**src/rtl/pgm_sched.sv**
```systemverilog
// Replay scheduler: reads one stored packet from the packet RAM and emits it N times
// in FAST line format, honouring an inter-packet gap and downstream almost-full.
module pgm_sched #(
   parameter int ADDR_W = 7,
   parameter int CNT_W  = 16
) (
   input  logic              clk,
   input  logic              rst,
   input  logic              cfg_start,
   input  logic              cfg_stop,
   input  logic [ADDR_W-1:0] cfg_pkt_lines,
   input  logic [CNT_W-1:0]  cfg_pkt_cnt,
   input  logic [CNT_W-1:0]  cfg_gap,
   output logic              ram_rd,
   output logic [ADDR_W-1:0] ram_raddr,
   input  logic [143:0]      ram_rdata,
   output logic [133:0]      out_data,
   output logic              out_data_wr,
   output logic              out_valid_wr,
   output logic              out_valid,
   input  logic              in_alf,
   output logic              sent_start_flag,
   output logic              sent_finish_flag,
   output logic              busy,
   output logic [CNT_W-1:0]  sent_cnt,
   output logic [2:0]        dbg_state
);

   typedef enum logic [2:0] {
      IDLE     = 3'd0,
      WAIT_ALF = 3'd1,
      READ     = 3'd2,
      DRAIN    = 3'd3,
      GAP      = 3'd4
   } state_t;

   state_t            state_q, state_d;
   logic [ADDR_W-1:0] lines_last_q, lines_last_d;
   logic [CNT_W-1:0]  pkt_cnt_q, pkt_cnt_d;
   logic [CNT_W-1:0]  gap_q, gap_d;
   logic [CNT_W-1:0]  gap_cnt_q, gap_cnt_d;
   logic [CNT_W-1:0]  sent_cnt_q, sent_cnt_d;
   logic [ADDR_W-1:0] rd_addr_q, rd_addr_d;
   logic              stop_pend_q, stop_pend_d;
   logic              start_flag_q, start_flag_d;
   logic              finish_flag_q, finish_flag_d;
   logic              out_wr_q, out_wr_d;
   logic [1:0]        hdr_q, hdr_d;

   logic              stop_seen;
   logic              rd_issue;
   logic [ADDR_W-1:0] rd_addr_c;
   logic [ADDR_W-1:0] lines_last_c;
   logic              unused_rdata;

   // Upper RAM bits carry nothing useful; the FAST header is rebuilt from line position.
   assign unused_rdata = ^ram_rdata[143:132];

   // Index of the last line: 0 encodes a full 128-line packet, 1 is widened to 2 lines.
   always_comb begin
      lines_last_c = cfg_pkt_lines - ADDR_W'(1);
      if (cfg_pkt_lines == '0) begin
         lines_last_c = '1;
      end else if (cfg_pkt_lines == ADDR_W'(1)) begin
         lines_last_c = ADDR_W'(1);
      end
   end

   always_comb begin
      state_d       = state_q;
      lines_last_d  = lines_last_q;
      pkt_cnt_d     = pkt_cnt_q;
      gap_d         = gap_q;
      gap_cnt_d     = gap_cnt_q;
      sent_cnt_d    = sent_cnt_q;
      rd_addr_d     = rd_addr_q;
      start_flag_d  = 1'b0;
      finish_flag_d = 1'b0;
      rd_issue      = 1'b0;
      rd_addr_c     = '0;
      stop_seen     = stop_pend_q | cfg_stop;

      case (state_q)
         IDLE: begin
            if (cfg_start && (cfg_pkt_cnt != '0)) begin
               state_d      = WAIT_ALF;
               lines_last_d = lines_last_c;
               pkt_cnt_d    = cfg_pkt_cnt;
               gap_d        = cfg_gap;
               sent_cnt_d   = '0;
               rd_addr_d    = '0;
               start_flag_d = 1'b1;
            end
         end
         WAIT_ALF: begin
            if (stop_seen) begin
               state_d       = IDLE;
               finish_flag_d = 1'b1;
            end else if (!in_alf) begin
               // Line 0 goes out in the deciding cycle so READ only covers lines 1..L-1.
               rd_issue  = 1'b1;
               rd_addr_c = '0;
               rd_addr_d = ADDR_W'(1);
               state_d   = READ;
            end
         end
         READ: begin
            rd_issue  = 1'b1;
            rd_addr_c = rd_addr_q;
            if (rd_addr_q == lines_last_q) begin
               state_d    = DRAIN;
               rd_addr_d  = '0;
               sent_cnt_d = sent_cnt_q + CNT_W'(1);
            end else begin
               rd_addr_d = rd_addr_q + ADDR_W'(1);
            end
         end
         DRAIN: begin
            if ((sent_cnt_q == pkt_cnt_q) || stop_seen) begin
               state_d       = IDLE;
               finish_flag_d = 1'b1;
            end else if (gap_q == '0) begin
               state_d = WAIT_ALF;
            end else begin
               state_d   = GAP;
               gap_cnt_d = gap_q;
            end
         end
         GAP: begin
            if (stop_seen) begin
               state_d       = IDLE;
               finish_flag_d = 1'b1;
            end else if (gap_cnt_q == CNT_W'(1)) begin
               state_d = WAIT_ALF;
            end else begin
               gap_cnt_d = gap_cnt_q - CNT_W'(1);
            end
         end
         default: begin
            state_d = IDLE;
         end
      endcase

      // A stop requested in IDLE (including alongside cfg_start) is not remembered.
      if (state_d == IDLE) begin
         stop_pend_d = 1'b0;
      end else begin
         stop_pend_d = stop_pend_q | (cfg_stop && (state_q != IDLE));
      end

      out_wr_d = rd_issue;
      hdr_d    = hdr_q;
      if (rd_issue) begin
         if (rd_addr_c == '0) begin
            hdr_d = 2'b01;
         end else if (rd_addr_c == lines_last_q) begin
            hdr_d = 2'b10;
         end else begin
            hdr_d = 2'b11;
         end
      end
   end

   always_ff @(posedge clk) begin
      if (rst) begin
         state_q       <= IDLE;
         lines_last_q  <= '0;
         pkt_cnt_q     <= '0;
         gap_q         <= '0;
         gap_cnt_q     <= '0;
         sent_cnt_q    <= '0;
         rd_addr_q     <= '0;
         stop_pend_q   <= 1'b0;
         start_flag_q  <= 1'b0;
         finish_flag_q <= 1'b0;
         out_wr_q      <= 1'b0;
         hdr_q         <= 2'b00;
      end else begin
         state_q       <= state_d;
         lines_last_q  <= lines_last_d;
         pkt_cnt_q     <= pkt_cnt_d;
         gap_q         <= gap_d;
         gap_cnt_q     <= gap_cnt_d;
         sent_cnt_q    <= sent_cnt_d;
         rd_addr_q     <= rd_addr_d;
         stop_pend_q   <= stop_pend_d;
         start_flag_q  <= start_flag_d;
         finish_flag_q <= finish_flag_d;
         out_wr_q      <= out_wr_d;
         hdr_q         <= hdr_d;
      end
   end

   // Strobe semantics: ram_rd is a single-cycle read request with no back-pressure, the
   // RAM answers one cycle later, and out_data is only meaningful while out_data_wr=1.
   assign ram_rd           = rd_issue;
   assign ram_raddr        = rd_addr_c;
   assign out_data_wr      = out_wr_q;
   assign out_data         = out_wr_q ? {hdr_q, ram_rdata[131:0]} : '0;
   assign out_valid_wr     = (state_q == DRAIN);
   assign out_valid        = (state_q == DRAIN);
   assign sent_start_flag  = start_flag_q;
   assign sent_finish_flag = finish_flag_q;
   assign busy             = (state_q != IDLE);
   assign sent_cnt         = sent_cnt_q;
   assign dbg_state        = state_q;

endmodule

```
**config.mk**
```make
export PLATFORM = asap7
export DESIGN_NAME = pgm_sched
export DESIGN_NICKNAME = d
export VERILOG_FILES = /design/src/rtl/pgm_sched.sv
export SDC_FILE = /design/constraint.sdc
export NUM_CORES = 1
export LEC_CHECK = 0
export BUFFER_PORTS_ARGS = -buffer_cell BUFx2_ASAP7_75t_R
export CORE_MARGIN = 1
export CORE_UTILIZATION = 43
export CORNER = TC
export CTS_CLUSTER_DIAMETER = 50
export CTS_CLUSTER_SIZE = 25
export DETAILED_ROUTE_END_ITERATION = 8
export GPL_ROUTABILITY_DRIVEN = 1
export GPL_TIMING_DRIVEN = 0
export HOLD_SLACK_MARGIN = 8.0
export PLACE_DENSITY = 0.81
export SYNTH_ARGS = -nofsm -noshare
export SYNTH_HDL_FRONTEND = slang
export SYNTH_SLANG_ARGS = --single-unit
```
**constraint.sdc**
```tcl
# times in ps, capacitances in fF
create_clock -name clk -period 330 [get_ports clk]
set_input_delay 33 -clock clk [delete_from_list [all_inputs] [get_ports clk]]
set_output_delay 33 -clock clk [all_outputs]
set_load 0.5 [all_outputs]
```
* After elaboration in Yosys (flattened, before gate mapping)
Cells that the tools add are included.
Operators by class: $add $sub $neg 4, multipliers 0, div/mod/pow operators 0, magnitude comparators 0, equality and inequality tests 17, shift operators 0, muxes and demuxes 35, bitwise gates (word level) 3, reduce and logical (&&, ||, !) cells 20
Operators with widths (number):
- 134-bit 2-to-1 mux | 1
- 16-bit 2-to-1 mux | 6
- 16-bit case mux with 2 select lines | 2
- 7-bit 2-to-1 mux | 7
- 3-bit 2-to-1 mux | 8
- 7-bit case mux with 3 select lines | 1
- 16-bit by 1-bit adder with 16-bit output (second input constant) | 1
- 16-bit by 1-bit == test with 1-bit output (second input constant) | 1
- 16-bit == test | 1
- 16-bit zero test | 1
- 2-bit != test (second input constant) | 8
- 16-bit nonzero test | 1
- 16-bit by 1-bit subtractor with 16-bit output (second input constant) | 1
- 3-bit case mux with 5 select lines | 1
- 7-bit == test | 2
- 7-bit zero test | 2
- 7-bit by 1-bit adder with 7-bit output (second input constant) | 1
- 7-bit by 1-bit == test with 1-bit output (second input constant) | 1
- 7-bit by 1-bit subtractor with 7-bit output (second input constant) | 1
- 3-bit by 2-bit == test with 1-bit output (second input constant) | 2
- 3-bit zero test | 2
- 1-bit 2-to-1 mux | 6
- 3-bit nonzero test | 2
- 2-bit OR reduction | 3
- other kinds (13) | 17
Storage, ports and cells: bits in registers 87, bits in latches 0, memory bits (writable) 0, memory bits (read-only) 0, bits of input ports 188, word-level logic and storage cells 91, memories 0

* Logic depth before layout (Yosys ltp)
Gate-level depths: netlist (run 1).
word-level depth 6, depth in mapped cells 9, depth with buffers taken out 6

* Least setup slack after synthesis (run 1)
OpenSTA, ideal clock, no wires.
kind reg2reg, start point register sent_cnt_q[12] (netlist: sent_cnt[12]), end point register gap_cnt_q[1], setup time 20.3 ps, arrival 296.9 ps, data required time 309.7 ps, path slack 12.7 ps, cell stages (with the launch flop) 8, buffers on the path 1, clock period less this slack 317.3 ps, cell sequence DFFHQNx1 XOR2x2 OR4x1 OR5x1 OAI21x1 BUFx6f AO22x1 AO32x2
Between the ends: cells in the longest elaborated chain, start to end 4
RTL lines:
- start, declared | line 42 | logic [CNT_W-1:0] sent_cnt_q, sent_cnt_d;
- start signal, assigned | line 184 | sent_cnt_q <= sent_cnt_d;
- 16-bit == test | line 119 | if ((sent_cnt_q == pkt_cnt_q) || stop_seen) begin
- 1-bit logical OR | line 119
- 2-bit != test (no line)
- 5-bit AND reduction (no line)
- end signal, assigned | line 183 | gap_cnt_q <= gap_cnt_d;
- end, declared | line 41 | logic [CNT_W-1:0] gap_cnt_q, gap_cnt_d;
Every way passes these cells. A chain may end at the register's enable or synchronous reset.

* Final worst setup path (run 1)
start point register rd_addr_q[0], end point register sent_cnt_q[14] (netlist: sent_cnt[14])
Between the ends: cells in the longest elaborated chain, start to end 3
RTL lines:
- start, declared | line 43 | logic [ADDR_W-1:0] rd_addr_q, rd_addr_d;
- start signal, assigned | line 185 | rd_addr_q <= rd_addr_d;
- 7-bit == test | line 110 | if (rd_addr_q == lines_last_q) begin
- 2-bit != test (no line)
- 3-bit AND reduction (no line)
Every way passes these cells.

==> summary.txt, run 1 <==
Detailed routing
  – M4 wire len: 444 um
  – Pre-Repair DR Iteration Count: 4
  – ANT nets after route: 0
  – M3 wire len: 1.21 mm
  – Routed WL: 2.86 mm
  – Via/cell ratio: 6.79
  – DR vias: 8130
  – Iteration-0 DRC count of the detailed router: 178
  – Wire length per cell: 2.39 um
  – Wl on M2: 836 um
  – Remaining DRCs: 0

Floorplanning
  – Die Span Y: 15.9 um
  – I/O pins: 355
  – Row count: 51
  – Core ar.: 190 um^2
  – Area of the die: 253 um^2
  – Die X: 15.9 um
  – Initial core utilization: 43.7%

STA
  – Slew Limit Headroom: 79.7%
  – Final setup violation count: 0
  – F_max: 3110 MHz
  – Period utilisation layout: 97.5%
  – Min cycle time layout: 322 ps
  – Max Slew Vio Count: 0
  – Worst Tran Pin Value: 64.9 ps
  – Final Hold Vio Count: 0
  – Setup Skew: 4.65 ps

Logic synthesis
  – Count of cell types in the netlist: 41
  – FF+latch count, synth: 86
  – Synthesized instance count: 681
  – Post-Syn Area: 83.1 um^2
  – Seq/Total Area, Yosys: 30.2%
  – Async SR Flop Fraction: 0%
  – Avg Cell Area, Syn: 0.122 um^2
  – Mapped Nets: 869
  – Synth Flop Type: DFFHQNx1
  – Yosys warns: 1

Power and ir drop
  – Pleak: 129 nW
  – Power per cell area: 5970 nW/um^2
  – Worst vdd ir: 2.14 mV
  – Total power: 702 uW

CTS
  – CTS Buf Count: 9
  – Clock slew seen by the registers of the worst setup and hold paths: 25 ps
  – Longest Clk Path Bufs: 2
  – Htree depth: 3
  – Root buffer cell: BUFx4
  – Clk sinks: 86
  – Skew-Pair Late Insertion Delay: 66 ps
  – CTS tree: done

Worst setup path
  – R2r startpoint: rd_addr_q[0]
  – Crit path DAT: 376 ps
  – Cells along the critical path: XOR2x2, OR3x1, OR4x1, BUFx3, AO21x1, BUFx6f, OAI21x1, AND3x2
  – Crit path to: sent_cnt[14]
  – CP Depth: 8
  – Slowest-stage cell, CP: DFFHQNx2
  – R2R Path End: sent_cnt[14]
  – Critical Path Start: rd_addr_q[0]
  – Crit end category: register
  – Crit start category: register
  – CP required: 384 ps
  – Cell family with most CP delay: simple AND/OR/NAND/NOR gates
  – WP buf/inv: 2
  – R2R cell count: 8
  – Setup Crit Path Kind: reg2reg
  – CP max FO: 10
  – R2R setup slack: 8 ps
  – CP max stage delay: 77 ps

Cells and area
  – Share of layout cells above drive strength 1: 68.3%
  – Reg area: 25.1 um^2
  – Commonest cells after routing, fill and taps aside: BUFx2 (406), AND2x2 (157), DFFHQNx1 (83)
  – Final #Nets: 1280
  – Multi-input gate area: 51.8 um^2
  – Diodes inserted: 0
  – Area Overhead vs Synth: 41.4%
  – Fill count: 1038
  – Finished Core Util: 61.7%
  – Commonest non-fill, non-tap cell in the layout: BUFx2

GRT
  – Gr ovfl total: 0
  – Largest net degree at the start of global routing: 14
  – First-pass GRT wire length: 4.06 mm
  – Overall routing resource usage: 13.1%
  – Vias in the first global route: 7490

Hold path
  – Min-delay worst type: in2reg
  – Hold Path Depth: 4

Place
  – Post-DP HPWL: 2.40 mm
  – RD Place Congestion: 0.629
  – Port bufs: 341

Run status
  – Outcome: finished clean

Flow run
  – Max-cap violations: 0
==> how the worst min path moves through the flow <==
stage	startpoint	endpoint	slack, ps
2_1_floorplan	cfg_pkt_lines[0]	lines_last_q[0]	45
3_3_place_gp	cfg_pkt_lines[6]	lines_last_q[0]	67
3_5_place_dp	cfg_pkt_lines[6]	lines_last_q[0]	68
4_1_cts	rst	sent_start_flag	12
5_1_grt	cfg_pkt_lines[2]	lines_last_q[2]	10
6_report	cfg_pkt_lines[2]	lines_last_q[2]	13
==> per-stage QoR <==
step	setup slack [ps]	hold slack (ps)	instance area, um^2	instances	setup TNS [ps]
floorplan	12.7	44.7	83.1	681	0
global placement	-11.6	67.4	111	1124	-43.3
detailed placement	-13.5	68.0	111	1124	-68.1
CTS	-0.188	12.4	115	1177	-0.188
global route	-1.03	10.3	118	1198	-1.03
finish	8.12	12.7	118	1198	0
==> tightest hold or removal path, stage by stage <==
cell      delay (ps)
BUFx2             18
OAI21x1            8
AND3x1            24
AOI211x1          10
==> report_power, final <==
| group | switching (mW) | internal, mW |
|---|---|---|
| Sequential | 0.0150 | 0.326 |
| Clock | 0.105 | 0.0740 |
| Combinational | 0.0738 | 0.107 |
==> what timing repair did <==
action / in CTS / in global routing
pin swaps: 1 / 4
setup buffers: 3 / 22
gates resized for setup: 11 / 7
endpoints found under the setup margin: 79 / 79
endpoints found under the hold margin: 34 / 0
hold buffers: 35 / 0
==> Yosys cell counts (all sizes together), types with 6 or more instances <==
| library cell | instances | area [um^2] |
|---|---|---|
| AOI21 | 8 | 0.933 |
| OR4 | 9 | 0.919 |
| OA21 | 10 | 1.02 |
| AO221 | 9 | 1.31 |
| AND4 | 12 | 1.24 |
| OAI21 | 13 | 1.52 |
| XNOR2 | 16 | 2.58 |
| AO21 | 21 | 1.84 |
| AND2 | 157 | 13.7 |
| BUF | 49 | 4.04 |
| OR2 | 13 | 1.14 |
| XOR2 | 23 | 3.69 |
| OA211 | 48 | 5.60 |
| AOI211 | 6 | 1.05 |
| NAND2 | 49 | 4.34 |
| AO32 | 7 | 0.831 |
| OR5 | 9 | 1.05 |
| OR3 | 19 | 1.66 |
| DFFHQN | 86 | 25.1 |
| NOR2 | 26 | 2.27 |
| AND3 | 24 | 2.16 |
| INV | 48 | 2.19 |
==> per-layer routing <==
layer  vias up  track usage (%)  share of wire, %
M7           -                0                 0
M5           6             10.0                13
M6           0            0.587              0.42
M3         708             24.1                42
M1        3131                -                 -
M2        4076             24.9                29
M4         209             5.89                16
==> sequential cells by signal (all words and copies together), names as in the netlist, 2 cells and up <==
register      count
gap_cnt_q        16
gap_q            16
pkt_cnt_q        16
sent_cnt         16
lines_last_q      7
rd_addr_q         7
dbg_state         2
hdr_q             2
==> cells by family (layout without fill, tap and decap cells) <==
logic type	count (synthesis)	count (layout)	share of synthesized area, %
simple gates	324	324	35.2
buf+inv	97	512	7.49
compound gates	135	135	19.6
xor+xnor	39	39	7.55
flops	86	86	30.2
==> layout make-up <==
cell class                 instances  share of cell area (%)
sequential                        86                    21.4
inverter                          48                    1.87
multi-input combinational        498                    44.1
timing repair buffer             401                    25.2
clock inverter                     3                   0.186
tap                              102                    2.53
clock buffer                      12                    1.12
buffer                            48                    3.59
Note: power is estimated with default switching activity, not from simulation.
==> run 2, diff against run 1 <==
--- a/config.mk
+++ b/config.mk
@@ -16,6 +16,7 @@
 export GPL_TIMING_DRIVEN = 0
 export HOLD_SLACK_MARGIN = 8.0
 export PLACE_DENSITY = 0.81
+export SETUP_SLACK_MARGIN = 20.0
 export SYNTH_ARGS = -nofsm -noshare
 export SYNTH_HDL_FRONTEND = slang
 export SYNTH_SLANG_ARGS = --single-unit
==> summary.txt, run 2 (same netlist as run 1, synthesis figures left out) <==
GRT
  – Gr ovfl total: 0 (unchanged)
  – First-pass GRT wire length: 4.05 mm (-0.22%)
  – Largest net degree at the start of global routing: 16 (+2)
  – Vias in the first global route: 7680 (+2.5%)
  – Overall routing resource usage: 12.9% (-0.27 points)

Worst setup path
  – R2R cell count: 7 (-1)
  – CP max FO: 6 (-4)
  – Setup Crit Path Kind: reg2reg
  – Crit path DAT: 368 ps (-8 ps)
  – Crit end category: register
  – Crit start category: register
  – Cells along the critical path: XOR2x2, OR4x1, OR5x1, OAI21x1, BUFx3, AO221x1, OA211x2
  – Slowest-stage cell, CP: DFFHQNx1
  – CP max stage delay: 62 ps (-15 ps)
  – CP required: 385 ps (about the same)

Detailed routing
  – Wire length per cell: 2.30 um (-3.6%)
  – Iteration-0 DRC count of the detailed router: 151 (-15%)
  – ANT nets after route: 0 (unchanged)
  – DR vias: 8245 (+1.4%)
  – Via/cell ratio: 6.75 (-0.58%)
  – Pre-Repair DR Iteration Count: 4 (unchanged)
  – Remaining DRCs: 0 (unchanged)
  – Routed WL: 2.82 mm (-1.6%)

Power and ir drop
  – Comb pwr share: 24.7% (-1.1 points)
  – P_sw: 207 uW (+6.8%)
  – Clock power frac: 31.5% (+5.9 points)
  – Pleak: 137 nW (+6.4%)
  – Int Pwr: 569 uW (+12%)
  – Total power: 776 uW (+11%)
  – Switching share of power: 26.7% (-0.97 points)
  – Power per cell area: 6400 nW/um^2 (+7.2%)
  – Flop pwr share: 43.7% (-4.9 points)
  – Worst vdd ir: 2.77 mV (+29%)

STA
  – Setup TNS: 0 ps (unchanged)
  – Period utilisation layout: 94.9% (-2.7 points)
  – F_max: 3190 MHz (+2.8%)
  – Worst Tran Pin Value: 66.6 ps (+1.69 ps)
  – Max Slew Vio Count: 0 (unchanged)
  – Final setup violation count: 0 (unchanged)
  – Hold Slack: 11.7 ps (-1.06 ps)
  – Setup Skew: 4.63 ps (-0.0216 ps)
  – RSZ-0062 raised after global routing: true
  – Slew Limit Headroom: 79.2% (-0.53 points)
  – Final Hold Vio Count: 0 (unchanged)
  – Min cycle time layout: 313 ps (-8.82 ps)

CTS
  – Clock slew seen by the registers of the worst setup and hold paths: 28 ps (+3 ps)
  – Htree depth: 3 (unchanged)
  – Root buffer cell: BUFx4
  – CTS Buf Count: 9 (unchanged)
  – Clk sinks: 86 (unchanged)
  – Skew-Pair Late Insertion Delay: 66 ps (about the same)
  – CTS tree: done
  – Longest Clk Path Bufs: 2 (unchanged)

Floorplanning
  – Die Span Y: 15.9 um (unchanged)
  – Row count: 51 (unchanged)
  – Die X: 15.9 um (unchanged)
  – I/O pins: 355 (unchanged)
  – Initial core utilization: 43.7% (unchanged)
  – Core ar.: 190 um^2 (unchanged)
  – Area of the die: 253 um^2 (unchanged)

Cells and area
  – Share of layout cells above drive strength 1: 69.3% (+0.95 points)
  – Area Overhead vs Synth: 46.0%
  – Final Non-Filler Cells: 1222 (+2.0%)
  – Fill count: 957 (-7.8%)
  – Post-route cell area: 121 um^2 (+3.2%)
  – Diodes inserted: 0 (unchanged)
  – Final #Nets: 1303 (+1.8%)
  – Commonest cells after routing, fill and taps aside: BUFx2 (402), AND2x2 (157), DFFHQNx1 (84)
  – Commonest non-fill, non-tap cell in the layout: BUFx2

Flow run
  – Max-cap violations: 0 (unchanged)

Place
  – RD Place Congestion: 0.626 (-0.57%)
  – Placed Area: 111 um^2 (about the same)
  – Port bufs: 341 (unchanged)
  – Placed insts: 1124 (unchanged)
  – Post-DP HPWL: 2.33 mm (-3.2%)

Run status
  – Outcome: finished clean

Hold path
  – Min-delay worst type: in2reg
  – Hold Path Depth: 3 (-1)
-- run 2: changes by cell type in the layout (fill, tap and decap cells not counted), sizes merged --
cell | before | now
INV | 51 | 52
BUF | 461 | 484
-- run 2: worst paths after layout --
kind                                       from              end  slack, ps
worst max register to register     sent_cnt[10]    gap_cnt_q[11]         17
worst max-delay path               sent_cnt[10]    gap_cnt_q[11]         17
worst min register to register  lines_last_q[2]  lines_last_q[2]         70
worst min-delay path                        rst  sent_start_flag         12
-- run 2: critical path, delay by kind of cell (launching register included) --
kind	cells	cell delay (ps)
buffers and inverters	1	31
flip-flops	1	62
AO/OA/AOI/OAI	3	92
AND/OR/NAND/NOR	2	85
XOR/XNOR	1	30
-- run 2: stage by stage --
stage | worst slack (ps) | util [%]
4_1_cts | 17.1 | 62.7
2_1_floorplan | 15.7 | -
3_3_place_gp | -7.44 | 58.3
5_1_grt | 11.8 | 63.7
6_report | 16.9 | 63.7
3_5_place_dp | -8.60 | 58.3
-- run 2: power groups by stage --
| stage | clock network, mW | logic (mW) | registers, mW |
|---|---|---|---|
| after global routing | 0.254 | 0.200 | 0.341 |
| after floorplan | 0 | 0.106 | 0.352 |
| after global placement | 0 | 0.168 | 0.354 |
| final | 0.245 | 0.192 | 0.340 |
| after CTS | 0.244 | 0.186 | 0.340 |
| after detailed placement | 0 | 0.169 | 0.354 |
-- run 2: repair_timing --
action | 4_1_cts | 5_1_grt
setup buffers | 29 | 14
pin swaps | 11 | 13
hold buffers | 35 | 0
setup endpoints to repair | 174 | 158
hold endpoints to repair | 34 | 0
resized for setup | 28 | 22
cloned | 2 | 2
-- run 2: area by class of cell --
type	count	area [um^2]	area share, %
timing repair buffer	423	31.6	26.0
multi-input combinational	498	52.0	42.9
sequential	86	25.1	20.7
buffer	49	5.04	4.16
clock inverter	4	0.365	0.300
clock buffer	12	2.00	1.65
tap	102	2.97	2.45
inverter	48	2.23	1.84
-- run 2: routing by layer --
| metal | wire length (um) | track usage, % | vias up |
|---|---|---|---|
| M2 | 879 | 26.4 | 4118 |
| M4 | 414 | 4.44 | 206 |
| M6 | 0 | 0 | 2 |
| M7 | 1 | 0 | - |
| M3 | 1220 | 24.5 | 737 |
| M1 | - | - | 3180 |
| M5 | 294 | 8.16 | 2 |
